$ cat config.mk
export PLATFORM = asap7
export DESIGN_NAME = modular_half_pipe
export DESIGN_NICKNAME = d
export VERILOG_FILES = /design/src/rtl/modular_half_pkg.sv /design/src/rtl/modular_half_lane.sv /design/src/rtl/modular_half_pipe.sv
export SDC_FILE = /design/constraint.sdc
export NUM_CORES = 1
export LEC_CHECK = 0
export BUFFER_PORTS_ARGS = -buffer_cell BUFx3_ASAP7_75t_R
export CAP_MARGIN = 25
export CORE_ASPECT_RATIO = 1.1
export CORE_MARGIN = 1.5
export CORE_UTILIZATION = 35
export CORNER = BC
export CTS_CLUSTER_DIAMETER = 40
export DETAILED_ROUTE_END_ITERATION = 6
export SETUP_SLACK_MARGIN = 10.0
export SKIP_LAST_GASP = 1
export SLEW_MARGIN = 25
export SYNTH_ARGS = -nofsm -noshare
export SYNTH_HDL_FRONTEND = slang
export SYNTH_SLANG_ARGS = --single-unit
$ cat constraint.sdc
# times in ps, capacitances in fF
create_clock -name clk -period 200 [get_ports clk]
set_input_delay 10 -clock clk [delete_from_list [all_inputs] [get_ports clk]]
set_output_delay 10 -clock clk [all_outputs]
set_load 3 [all_outputs]
$ cat src/rtl/modular_half_pkg.sv
// Shared constants and types for the multi-lane modular halving unit.
package modular_half_pkg;

   localparam int unsigned DEFAULT_DATA_W = 12;
   localparam int unsigned DEFAULT_Q      = 3329;

   // (Q+1)/2 is the inverse of 2 mod an odd Q.
   function automatic int unsigned q_half(input int unsigned q);
      return (q + 1) / 2;
   endfunction

   localparam int unsigned DEFAULT_Q_HALF = q_half(DEFAULT_Q);

   typedef enum logic [1:0] {
      StIdle = 2'd0,
      StRun  = 2'd1,
      StDone = 2'd2
   } half_state_e;

endpackage

$ cat src/rtl/modular_half_lane.sv
// Combinational single modular halving step: y = x * 2^-1 mod Q, for x < Q.
module modular_half_lane
   import modular_half_pkg::*;
#(
   parameter int unsigned DATA_W = DEFAULT_DATA_W,
   parameter int unsigned Q      = DEFAULT_Q
) (
   input  logic [DATA_W-1:0] x,
   output logic [DATA_W-1:0] y
);

   localparam logic [DATA_W-1:0] QHalfW = DATA_W'(q_half(Q));

   // Odd x: (x-1)/2 + (Q+1)/2 = (x+Q)/2. The sum is at most Q-1, so DATA_W bits suffice.
   always_comb begin
      y = {1'b0, x[DATA_W-1:1]};
      if (x[0]) begin
         y = y + QHalfW;
      end
   end

endmodule

$ cat src/rtl/modular_half_pipe.sv
// Multi-lane iterative modular halving: y = x * 2^-k mod Q, one halving per clock.
// Optional build macro MODHALF_REDUCE_IN_EN: conditionally subtract Q from each lane at load
// so inputs up to 2Q-1 are accepted.
module modular_half_pipe
   import modular_half_pkg::*;
#(
   parameter int unsigned DATA_W  = DEFAULT_DATA_W,
   parameter int unsigned Q       = DEFAULT_Q,
   parameter int unsigned LANES   = 2,
   parameter int unsigned SHIFT_W = 4
) (
   input  logic                    clk,
   input  logic                    rst_n,
   input  logic                    in_valid,
   output logic                    in_ready,
   input  logic [LANES*DATA_W-1:0] in_data,
   input  logic [SHIFT_W-1:0]      in_shift,
   output logic                    out_valid,
   input  logic                    out_ready,
   output logic [LANES*DATA_W-1:0] out_data,
   output logic                    busy
);

   half_state_e               state_q, state_d;
   logic [SHIFT_W-1:0]        cnt_q;
   logic [LANES*DATA_W-1:0]   lanes_q;
   logic [LANES*DATA_W-1:0]   stepped;
   logic [LANES*DATA_W-1:0]   load_data;
   logic                      accept;

   assign accept = in_valid && in_ready;

   for (genvar i = 0; i < LANES; i++) begin : g_lane
      modular_half_lane #(
         .DATA_W (DATA_W),
         .Q      (Q)
      ) u_lane (
         .x (lanes_q[i*DATA_W +: DATA_W]),
         .y (stepped[i*DATA_W +: DATA_W])
      );

`ifdef MODHALF_REDUCE_IN_EN
      localparam logic [DATA_W-1:0] QW = DATA_W'(Q);
      // Single conditional subtract; correct for x < 2Q.
      always_comb begin
         load_data[i*DATA_W +: DATA_W] = in_data[i*DATA_W +: DATA_W];
         if (in_data[i*DATA_W +: DATA_W] >= QW) begin
            load_data[i*DATA_W +: DATA_W] = in_data[i*DATA_W +: DATA_W] - QW;
         end
      end
`else
      assign load_data[i*DATA_W +: DATA_W] = in_data[i*DATA_W +: DATA_W];
`endif
   end

   // State register.
   always_ff @(posedge clk or negedge rst_n) begin
      if (!rst_n) begin
         state_q <= StIdle;
      end else begin
         state_q <= state_d;
      end
   end

   // Next-state: a DONE handshake with a simultaneous accept reloads without passing IDLE.
   always_comb begin
      state_d = state_q;
      unique case (state_q)
         StIdle: begin
            if (accept) begin
               state_d = (in_shift == '0) ? StDone : StRun;
            end
         end
         StRun: begin
            if (cnt_q == SHIFT_W'(1)) begin
               state_d = StDone;
            end
         end
         StDone: begin
            if (out_ready) begin
               if (accept) begin
                  state_d = (in_shift == '0) ? StDone : StRun;
               end else begin
                  state_d = StIdle;
               end
            end
         end
         default: state_d = StIdle;
      endcase
   end

   // Handshake and status outputs.
   always_comb begin
      in_ready  = (state_q == StIdle) || ((state_q == StDone) && out_ready);
      out_valid = (state_q == StDone);
      busy      = (state_q != StIdle);
   end

   // Lane registers and shift counter: load on accept, halve once per RUN cycle.
   always_ff @(posedge clk or negedge rst_n) begin
      if (!rst_n) begin
         lanes_q <= '0;
         cnt_q   <= '0;
      end else if (accept) begin
         lanes_q <= load_data;
         cnt_q   <= in_shift;
      end else if (state_q == StRun) begin
         lanes_q <= stepped;
         cnt_q   <= cnt_q - SHIFT_W'(1);
      end
   end

   assign out_data = lanes_q;

endmodule

# ---- After elaboration in Yosys (flattened, before gate mapping)
# Cells that the tools add are included.
dict set report totals {
  latchBits 0
  memories 0
  rom_bits 0
  inputBits 32
  word_cells 32
  mem_bits_rw 0
  reg_bits 30
}
dict set report classes {
  bitwise 0
  order_cmp 0
  n_mul 0
  n_mux 12
  n_eq_ne 6
  reduce_logical 8
  div_mod_pow 0
  n_addsub 3
  shift 0
}
# op count
set ops {}
lappend ops {{two-way mux 24 bit} 2}
lappend ops {{adder 11 x 11 -> 12 bit (second input constant)} 2}
lappend ops {{two-way mux 12 bit} 2}
lappend ops {{two-way mux 2 bit} 5}
lappend ops {{two-way mux 4 bit} 2}
lappend ops {{case mux 2 bit (3 select lines)} 1}
lappend ops {{== test 4 x 1 -> 1 bit (second input constant)} 1}
lappend ops {{zero test 4 bit} 1}
lappend ops {{!= test 2 bit (second input constant)} 2}
lappend ops {{nonzero test 2 bit} 2}
lappend ops {{subtractor 4 x 1 -> 4 bit (second input constant)} 1}
lappend ops {{AND reduction 3 bit} 1}
lappend ops {{== test 2 x 1 -> 1 bit (second input constant)} 1}
lappend ops {{== test 2 bit (second input constant)} 1}
lappend ops {{logical AND 1 bit} 2}
lappend ops {{zero test 2 bit} 1}
lappend ops {{!= test 2 x 1 -> 1 bit (second input constant)} 1}
lappend ops {{logical OR 1 bit} 1}

# ---- Longest topological paths before layout
# Gate-level depths: netlist (run 1).
dict set report depth {
  depth_word 7
  depth_mapped 8
}

# ---- Modules after synthesis
# A second synthesis (run 1) with hierarchy kept.
dict set report unflattened {
  hier_cells 236
  hier_area_um2 32.134
}
# module cells_per_inst instances area_per_inst_um2
set modules_own_cells {}
lappend modules_own_cells {modular_half_pipe 178 1 25.019}
lappend modules_own_cells {modular_half_lane 29 2 3.558}

# ---- Worst setup path after synthesis (run 1)
# Ideal clock, no wire load.
dict set report synth_timing {
  path_type {register to register}
  startpoint {register lanes_q[1] (netlist: out_data[1])}
  endpoint {register lanes_q[5] (netlist: out_data[5])}
  synth_period_minus_slack_ps 181.4
  t_arrival_ps 166.5
  required_ps 185.2
  stages_incl_launch_ff 7
  n_path_buf 1
  path_slack_ps 18.6
  cell_sequence {DFFASRHQNx1 > OR3x1 > BUFx6f > OR3x2 > OR2x2 > XNOR2x1 > AO221x2}
}
dict set report synth_via {
  elab_chain_cells 4
}
# element line_no
set synth_rtl {}
lappend synth_rtl {{start, declared} modular_half_pipe.sv:26} ;# logic [LANES*DATA_W-1:0] lanes_q;
lappend synth_rtl {{start signal, assigned} modular_half_pipe.sv:105} ;# lanes_q <= load_data;
lappend synth_rtl {{start signal, assigned} modular_half_pipe.sv:108} ;# lanes_q <= stepped;
lappend synth_rtl {{adder 11 x 11 -> 12 bit} modular_half_lane.sv:18} ;# y = y + QHalfW;
lappend synth_rtl {{two-way mux 12 bit} modular_half_lane.sv:17} ;# if (x[0]) begin
lappend synth_rtl {{two-way mux 24 bit} modular_half_pipe.sv:107} ;# end else if (state_q == StRun) begin
lappend synth_rtl {{two-way mux 24 bit} modular_half_pipe.sv:104} ;# end else if (accept) begin
# Every way passes these cells. The select of a mux whose other input is x is not followed.
# A chain may end at the register's enable or synchronous reset.

# ---- Worst setup path after layout (run 1)
dict set report layout_timing {
  startpoint {register lanes_q[14] (netlist: out_data[14])}
  endpoint {register lanes_q[18] (netlist: out_data[18])}
}
# Same word-level chain as after synthesis.

==> results of run 1 <==
## timing repair
action                     4_1_cts  5_1_grt
hold endpoints to repair        56        2
setup buffers                    0        4
resized for setup                0        2
setup endpoints to repair        0        4
hold buffers                    38        2
## cell type report
| class | instances | share of cell area |
|---|---|---|
| Clock buffer | 6 | 0.0128 |
| Timing Repair Buffer | 117 | 0.231 |
| Tie cell | 30 | 0.0312 |
| Inverter | 35 | 0.0364 |
| Multi-Input combinational cell | 142 | 0.369 |
| Sequential cell | 30 | 0.271 |
| Tap cell | 70 | 0.0486 |
## stage by stage
step	instances	cell area, µm²	total power [µW]	utilization
3_5_place_dp	380	38.1	1840	0.461
5_1_grt	430	42.0	2070	0.508
4_1_cts	424	41.4	1980	0.501
2_1_floorplan	249	30.9	1540	-
6_report	430	42.0	1990	0.508
3_3_place_gp	380	38.1	1830	0.461
## cell usage after synthesis (3+ instances only)
library cell / count
AND2x2: 8
AND3x1: 8
AO21x1: 26
AO221x1: 7
AO32x1: 7
AOI21x1: 5
BUFx2: 5
BUFx6f: 5
DFFASRHQNx1: 30
INVx1: 35
NAND2x1: 7
NOR2x1: 3
OA211x2: 6
OA21x2: 17
OA22x2: 3
OAI21x1: 5
OR2x2: 5
OR3x1: 7
OR4x1: 8
XNOR2x1: 6
XNOR2x2: 5
## flip-flops by register name, summed over array words and instances (netlist names)
| name | flops |
|---|---|
| cnt_q | 4 |
| out_data | 24 |
| state_q | 2 |
## kinds of logic after synthesis
logic type / synth area share
AOI/OAI and AO/OA: 0.303
DFF: 0.384
and+or+nand+nor: 0.155
buffers and inverters: 0.0944
other: 0.00148
xor gates and xnor gates: 0.0625
## metal layers
layer | routed length, µm | vias up
M1 | - | 1014
M2 | 274 | 1452
M3 | 365 | 152
M4 | 57 | 47
M5 | 48 | 0
M6 | 0 | 0
M7 | 0 | -
## final timing paths
| check | start | to | cells past startpoint |
|---|---|---|---|
| worst min-delay path | in_valid | out_data[2]$_DFFE_PN0P_ | 3 |
| worst max-delay path | out_data[14]$_DFFE_PN0P_ | out_data[18]$_DFFE_PN0P_ | 5 |
| worst min register to register | cnt_q[3]$_DFFE_PN0P_ | cnt_q[3]$_DFFE_PN0P_ | 2 |
| max in group asynchronous | rst_n | out_data[10]$_DFFE_PN0P_ | 3 |
| worst max register to register | out_data[14]$_DFFE_PN0P_ | out_data[18]$_DFFE_PN0P_ | 5 |
| min in group asynchronous | rst_n | out_data[6]$_DFFE_PN0P_ | 3 |
## where the power goes
| group | leakage [µW] | switching (µW) | total (µW) | internal, µW |
|---|---|---|---|---|
| combinational | 0.0178 | 612 | 1340 | 723 |
| clock | 0.000370 | 74.6 | 131 | 56.2 |
| sequential | 0.00350 | 126 | 527 | 402 |
## worst reg2reg max path, delay by kind of cell, from the launching register on
family	cells	stage delay, ps
AOI/OAI and AO/OA	1	18
xor gates and xnor gates	1	8
DFF	1	56
and+or+nand+nor	3	87
==> results.md, run 1 <==
- Outcome: finished, final reports clean
- Commonest cells after routing, fill and taps aside: 76 x BUFx3, 45 x BUFx2, 35 x INVx1
- Buffers on Ports: 58
- H-tree levels: 2
- Via count of the routed design: 2665
- Setup slack, reg-to-reg: around 17 ps
- Root Buffer: BUFx2
- Starting Density: 0.359
- Min-Delay Path Class: in2reg
- Core ar.: around 83 µm²
- Startpoint types: register
- Fin crit period: 183 ps
- Final hold viol count: 0
- Vias in the first global route: 2555
- # DRC: 0
- Chip Height: ~13 µm
- Num rows: 35
- YS warnings: 1
- Final Slew Violations: 0
- Crit end category: register
- M2 usage: 0.133
- Yosys reg bits: 30
- Req. time, crit path: approximately 220 ps
- Overall routing resource usage: 0.0610
- Syn avg cell area: 0.135 µm²
- Buf+Inv Stages, Crit Path: 0
- Fillers: around 470
- Die width: between 10 and 15 µm
- CTS clk-pin slew, worst paths: around 21 ps
- Synth top area share: 0.384
- TritonCTS Sinks: 30
- Area Overhead vs Synth: 41.7%
- Pwr dens: about 47000 nW/µm²
- TritonCTS Buffers: 5
- Fraction of layout cells with a size suffix above 1: 0.486
- Yosys cell types: 30
- Crit path max-delay family: simple AND/OR/NAND/NOR gates
- Synthesized cell area: about 30 µm²
- Commonest non-fill, non-tap cell in the layout: BUFx3
- Final setup violation count: 0
- Post-DP HPWL: 562 µm
- Max-slew headroom: 0.659
- Arr. time, crit path: just over 200 ps
- Slowest CP cell: DFFASRHQNx1
- Clock latency on the worst-skew pair: approximately 36 ps
- Skew final: 3.07 ps
- TNS Setup: 0 ps
- Grt M4 use: 0.0154
- Critical path class: reg2reg
- Final ANT Viol Nets: 0
- CP peak stage delay: 56 ps
- GPL Wtd Cong: 0.523
- Antenna cells: 0
- WHS: 2.90 ps
- Ys flop type: DFFASRHQNx1
- Routed WL per cell: 1.73 µm
- Initial DRC count: 100
- M3 global-route usage: 0.121
- Fmax: 5450 MHz
- Cells after Synth: 220
- Peak VDD IR: approximately 7500 µV
- Final Routed Wirelength: 746 µm
- Dpl ws: 14.3 ps
- Via density: between 6 and 7
- Number of iterations in the first detailed-routing pass: 4
- Leakage power: roughly 0.022 µW
- Largest net degree at the start of global routing: 31
- Max-Cap Viols: 0
- Fin crit share: 0.917
- Asr flop ratio synth: 1.00
- Post-synth top area cell: DFFASRHQNx1
- CTS tree: done
- Worst Path Max Fanout: 6
- Unrepaired setup endpoints after global routing: false
- First-pass GRT wire length: about 1.2 mm
- Sequential fraction of the synthesis area: 0.384
- FF/Latch Area: between 10 and 15 µm²
- Final nets: 393
- Layer with the highest usage: M2
- I/O pins: between 50 and 60
- Die area: approximately 150 µm²
- Clock buffer depth: 2
- Least-Margin Pin Slew: between 100 and 150 ps
- Final worst setup slack: 16.6 ps
- CP Cell Sequence: OR4x1 -> OR3x1 -> OR2x2 -> XNOR2x1 -> AO221x1
- Grt ovf: 0
- Multi-input gate area: approximately 15 µm²
- Ranking of synthesized cells by area: DFFASRHQNx1 38%, AO21x1 7.7%, OA21x2 5.9%
Note: power is estimated with default switching activity, not from simulation.
==> run 2, diff against run 1 <==
CORE_UTILIZATION = 54   (was 35)
PLACE_DENSITY = 0.82   (was unset)
SLEW_MARGIN = 20   (was 25)
==> run 2 against run 1 <==
  * Critical path depth is the same
  * Combinational power is essentially flat
  * Utilization grew 27 points
  * Largest cell class unchanged
  * Flip-flop and latch count is the same
  * Final cell count shrank 3.7%
  * Via count grew 2.5%
  * Clock-buffer cell count grew 1
==> results.md, run 2 (synthesis results as in run 1) <==
- Outcome: finished, final reports clean
- Final worst setup slack: 15.6 ps (-1.01 ps)
- First-pass GRT wire length: 1.15 mm (-3.4%)
- Clock latency on the worst-skew pair: 37 ps (about the same)
- Critical path class: reg2reg
- I/O pins: 59 (unchanged)
- Finished Layout Cells: 414 (-3.7%)
- Pint: 1160 µW (-1.5%)
- Comb power frac: 0.673 (+0.003)
- Grt ovf: 0 (unchanged)
- Placed cells: 366 (-3.7%)
- TritonCTS Sinks: 30 (unchanged)
- Sw frac: 0.413 (+0.00564)
- Area Overhead vs Synth: 39.4%
- Hold_sp: in_data[5]
- WHS: 0.679 ps (-2.22 ps)
- Die area: 108 µm² (-27%)
- Min-Delay Path Class: in2reg
- Largest net degree at the start of global routing: 31 (unchanged)
- R2R Path Start: out_data[1]$_DFFE_PN0P_
- Via density: 6.60 (+6.5%)
- Post-DP HPWL: 526 µm (-6.3%)
- Die width: 10.1 µm (-15%)
- Largest register FFs: 24 (unchanged)
- CTS clk-pin slew, worst paths: 21 ps (about the same)
- H-tree levels: 2 (unchanged)
- Number of iterations in the first detailed-routing pass: 3 (-1)
- Final Routed Wirelength: 733 µm (-1.7%)
- Final ANT Viol Nets: 0 (unchanged)
- Leakage power: 0.0214 µW (-1.4%)
- Reg-to-reg endpoint: out_data[5]$_DFFE_PN0P_
- Max-Cap Viols: 0 (unchanged)
- Chip Height: 10.8 µm (-15%)
- Fin crit share: 0.922 (+0.00507)
- Req. time, crit path: 227 ps (+4 ps)
- Vias in the first global route: 2524 (-1.2%)
- Least-Margin Pin Slew: 106 ps (-2.52 ps)
- Worst Path Max Fanout: 5 (-1)
- # DRC: 0 (unchanged)
- Routed WL per cell: 1.77 µm (+2.1%)
- Antenna cells: 0 (unchanged)
- Unrepaired setup endpoints after global routing: false
- Multi-input gate area: 15.5 µm² (about the same)
- Peak VDD IR: 9050 µV (+21%)
- Skew final: 3.38 ps (+0.306 ps)
- Power share of the clock group: 0.061 (-0.005)
- Pwr dens: 48000 nW/µm² (+1.1%)
- Commonest non-fill, non-tap cell in the layout: BUFx3
- Arr. time, crit path: 211 ps (+5 ps)
- TritonCTS Buffers: 5 (unchanged)
- FF/Latch Area: 11.4 µm² (unchanged)
- Starting Density: 0.559 (+0.200)
- Clock buffer depth: 2 (unchanged)
- Max-slew headroom: 0.667 (+0.00789)
- Dpl ws: 17.6 ps (+3.26 ps)
- Startpoint types: register
- Final nets: 390 (-0.76%)
- Final setup violation count: 0 (unchanged)
- Crit end category: register
- Overall routing resource usage: 0.0828 (+0.0219)
- TNS Setup: 0 ps (unchanged)
- Core ar.: 53.1 µm² (-36%)
- R2R depth: 5 (unchanged)
- Final hold viol count: 0 (unchanged)
- Fraction of layout cells with a size suffix above 1: 0.483 (-0.00287)
- Worst Hold End: out_data[5]$_DFFE_PN0P_
- Switching power: 819 µW (+0.84%)
- GPL Wtd Cong: 0.549 (+5.1%)
- Fillers: 278 (-41%)
- Num rows: 28 (-20%)
- CTS tree: done
- Commonest cells after routing, fill and taps aside: 75 x BUFx3, 45 x BUFx2, 35 x INVx1
- Seq pwr share: 0.267 (+0.003)
- Setup slack, reg-to-reg: 16 ps (about the same)
- Root Buffer: BUFx2
- Initial DRC count: 57 (-43%)
- Fin crit period: 184 ps (+1.01 ps)
- Final Slew Violations: 0 (unchanged)
- Buffers on Ports: 58 (unchanged)
- Hold path depth: 3 (unchanged)
- Fmax: 5420 MHz (-0.55%)
- Via count of the routed design: 2732 (+2.5%)
## run 2: changes by cell type in the layout (fill, tap and decap cells not counted), sizes merged
cell / delta
BUF: -2
## run 2: critical path: stages, from the launching register on
cell and delay [ps]:
DFFASRHQNx1 56, OR3x1 35, OR3x2 32, OR2x2 21, XNOR2x1 8, AO221x2 21
## run 2: final cells by class
cell class / count / share of cell area
Sequential cell: 30 / 0.275
Inverter: 35 / 0.0371
Tap cell: 56 / 0.0395
Multi-Input combinational cell: 142 / 0.375
Tie cell: 30 / 0.0318
Timing Repair Buffer: 114 / 0.229
Clock buffer: 7 / 0.0124
## run 2: worst max-delay path by stage
stage                       startpoint                       end  slack, ps
2_1_floorplan  out_data[1]$_DFFE_PN0P_   out_data[5]$_DFFE_PN0P_         19
3_3_place_gp   out_data[4]$_DFFE_PN0P_   out_data[8]$_DFFE_PN0P_         21
4_1_cts         state_q[0]$_DFFE_PN0P_  out_data[17]$_DFFE_PN0P_         15
3_5_place_dp   out_data[1]$_DFFE_PN0P_   out_data[5]$_DFFE_PN0P_         18
5_1_grt        out_data[1]$_DFFE_PN0P_   out_data[5]$_DFFE_PN0P_         11
6_report       out_data[1]$_DFFE_PN0P_   out_data[5]$_DFFE_PN0P_         16
## run 2: power by group through the flow
stage	clock network, µW	logic (µW)	registers (µW)
after global placement	0	1280	531
after CTS	121	1310	527
after global routing	125	1380	535
after detailed placement	0	1290	534
after floorplan	0	1010	529
final	120	1330	528
## run 2: what timing repair did
action	in CTS	in global routing
hold buffers	38	0
resized for setup	0	1
setup endpoints to repair	0	6
setup buffers	0	3
hold endpoints to repair	56	0
## run 2: layer usage
layer / vias to the layer above / GRT usage / wire length (µm)
M7: - / 0 / 0
M6: 0 / 0 / 0
M4: 53 / 0.0292 / 84
M5: 0 / 0.0331 / 40
M3: 222 / 0.175 / 379
M1: 1009 / - / -
M2: 1448 / 0.165 / 228
## run 2: stage by stage
stage | area (µm²) | total power (µW) | util
2_1_floorplan | 30.9 | 1540 | -
3_3_place_gp | 37.7 | 1810 | 0.711
3_5_place_dp | 37.7 | 1820 | 0.711
4_1_cts | 41.0 | 1950 | 0.773
5_1_grt | 41.3 | 2050 | 0.779
6_report | 41.3 | 1980 | 0.779
==> run 3, diff against run 2 <==
MAX_ROUTING_LAYER = M5   (was unset)
==> run 3 against run 2 <==
  * Maximum frequency fell by 0.34%
  * Sequential share of layout area about the same
  * Final cell count increased by 0.24%
  * Utilization up 0.11 points
==> results.md, run 3 (synthesis results as in run 1) <==
- Fraction of layout cells with a size suffix above 1: 0.485 (+0.00144)
- TritonCTS Buffers: 5 (unchanged)
- Seq pwr share: 0.267 (about the same)
- CTS clk-pin slew, worst paths: 21 ps (about the same)
- CTS tree: done
- Least-Margin Pin Slew: 101 ps (-5.93 ps)
- Switching power: 817 µW (-0.32%)
- Peak VDD IR: 8880 µV (-1.9%)
- Critical path class: reg2reg
- TNS Setup: 0 ps (unchanged)
- GPL Wtd Cong: 0.589 (+7.2%)
- Final setup violation count: 0 (unchanged)
- Buffers on Ports: 58 (unchanged)
- Leakage power: 0.0215 µW (+0.46%)
- I/O pins: 59 (unchanged)
- Number of iterations in the first detailed-routing pass: 4 (+1)
- Outcome: finished, final reports clean
- Final Slew Violations: 0 (unchanged)
- Power share of the clock group: 0.062 (about the same)
- Fmax: 5400 MHz (-0.34%)
- Overall routing resource usage: 0.112 (+0.0289)
- # DRC: 0 (unchanged)
- Buf+Inv Stages, Crit Path: 0 (unchanged)
- H-tree levels: 2 (unchanged)
- CP Cell Sequence: OR3x1 -> OR3x2 -> OR2x2 -> XNOR2x1 -> AO221x2
- Skew final: 2.57 ps (-0.810 ps)
- Commonest cells after routing, fill and taps aside: 74 x BUFx3, 47 x BUFx2, 35 x INVx1
- Clock latency on the worst-skew pair: 37 ps (about the same)
- Worst Path Max Fanout: 6 (+1)
- Clock buffer depth: 2 (unchanged)
- Max-slew headroom: 0.686 (+0.0185)
- Post-DP HPWL: 528 µm (+0.40%)
- Pint: 1160 µW (-0.58%)
- Arr. time, crit path: 211 ps (about the same)
- CP peak stage delay: 56 ps (about the same)
- Max-Cap Viols: 0 (unchanged)
- Num rows: 28 (unchanged)
- Antenna cells: 0 (unchanged)
- WHS: 1.84 ps (+1.16 ps)
- Commonest non-fill, non-tap cell in the layout: BUFx3
- Unrepaired setup endpoints after global routing: false
- Core ar.: 53.1 µm² (unchanged)
- Pwr dens: 47700 nW/µm² (-0.61%)
- Startpoint types: register
- Via count of the routed design: 2674 (-2.1%)
- Die width: 10.1 µm (unchanged)
- Starting Density: 0.559 (unchanged)
- Root Buffer: BUFx2
- Routed WL per cell: 1.76 µm (-0.51%)
- Comb power frac: 0.672 (about the same)
- Final Routed Wirelength: 731 µm (-0.27%)
- Sw frac: 0.414 (+0.000629)
- Fin crit share: 0.925 (+0.00314)
- Largest net degree at the start of global routing: 31 (unchanged)
- Req. time, crit path: 226 ps (about the same)
- Final nets: 391 (+0.26%)
- Area Overhead vs Synth: 39.6%
- Slowest CP cell: DFFASRHQNx1
- Via density: 6.44 (-2.4%)
- Min-Delay Path Class: in2reg
- Grt ovf: 0 (unchanged)
- Post-layout util: 0.780 (+0.00110)
- Fin crit period: 185 ps (+0.628 ps)
- First-pass GRT wire length: 1.18 mm (+3.0%)
- TritonCTS Sinks: 30 (unchanged)
- Initial DRC count: 43 (-25%)
- Die area: 108 µm² (unchanged)
- Crit end category: register
- Largest register FFs: 24 (unchanged)
- Crit path max-delay family: simple AND/OR/NAND/NOR gates
- Final ANT Viol Nets: 0 (unchanged)
- Vias in the first global route: 2546 (+0.87%)
- Final hold viol count: 0 (unchanged)
- Chip Height: 10.8 µm (unchanged)
==> run 3: changes by cell type in the layout (fill, tap and decap cells not counted), sizes merged <==
cell / delta
BUF: +1
==> run 3: final timing paths <==
check,startpoint,to,slack [ps],depth (start not counted)
min reg2reg,cnt_q[3]$_DFFE_PN0P_,cnt_q[3]$_DFFE_PN0P_,54,2
max in group asynchronous,rst_n,out_data[23]$_DFFE_PN0P_,169,3
min in group asynchronous,rst_n,out_data[17]$_DFFE_PN0P_,9,3
min,in_shift[3],cnt_q[3]$_DFFE_PN0P_,2,3
max,out_data[1]$_DFFE_PN0P_,out_data[5]$_DFFE_PN0P_,15,5
max reg2reg,out_data[1]$_DFFE_PN0P_,out_data[5]$_DFFE_PN0P_,15,5
==> run 3: repair_timing <==
action | CTS | global route
hold endpoints to repair | 56 | 2
resized for setup | 0 | 1
hold buffers | 38 | 2
setup buffers | 0 | 2
setup endpoints to repair | 0 | 4
==> run 3: power by group through the flow <==
stage | sequential (µW) | clock, µW | combinational (µW)
after floorplan | 529 | 0 | 1010
final | 527 | 121 | 1330
after global routing | 535 | 128 | 1380
after global placement | 531 | 0 | 1280
after detailed placement | 532 | 0 | 1290
after CTS | 525 | 122 | 1310
==> run 3: metrics by stage <==
stage | total power, µW | cells | instance area (µm²) | setup WS [ps]
final | 1970 | 415 | 41.4 | 15.0
after global routing | 2040 | 415 | 41.4 | 10.1
after CTS | 1960 | 411 | 41.0 | 13.1
after detailed placement | 1820 | 366 | 37.7 | 17.2
after global placement | 1810 | 366 | 37.7 | 20.7
after floorplan | 1540 | 249 | 30.9 | 18.6
==> run 3: routing by layer <==
layer  wire length [µm]  part of all wire  GRT usage  vias up
M1                    -                 -          -     1011
M2                  239              0.33      0.176     1436
M3                  380              0.52      0.183      181
M4                   70             0.096     0.0250       46
M5                   42             0.057     0.0319        0
M6                    0                 0          -        0
M7                    0                 0          -        -
==> run 3: area by class of cell <==
cell class / count / area [µm²]
Multi-Input combinational cell: 142 / 15.5
Fill cell: 267 / 11.7
Sequential cell: 30 / 11.4
Timing Repair Buffer: 115 / 9.54
Tap cell: 56 / 1.63
Inverter: 35 / 1.53
Tie cell: 30 / 1.31
Clock buffer: 7 / 0.510
==> run 3: worst reg2reg max path: cells and delay by family, from the launching register on <==
| family | cells | stage delay [ps] |
|---|---|---|
| DFF | 1 | 56 |
| xor gates and xnor gates | 1 | 9 |
| and+or+nand+nor | 3 | 88 |
| AOI/OAI and AO/OA | 1 | 21 |
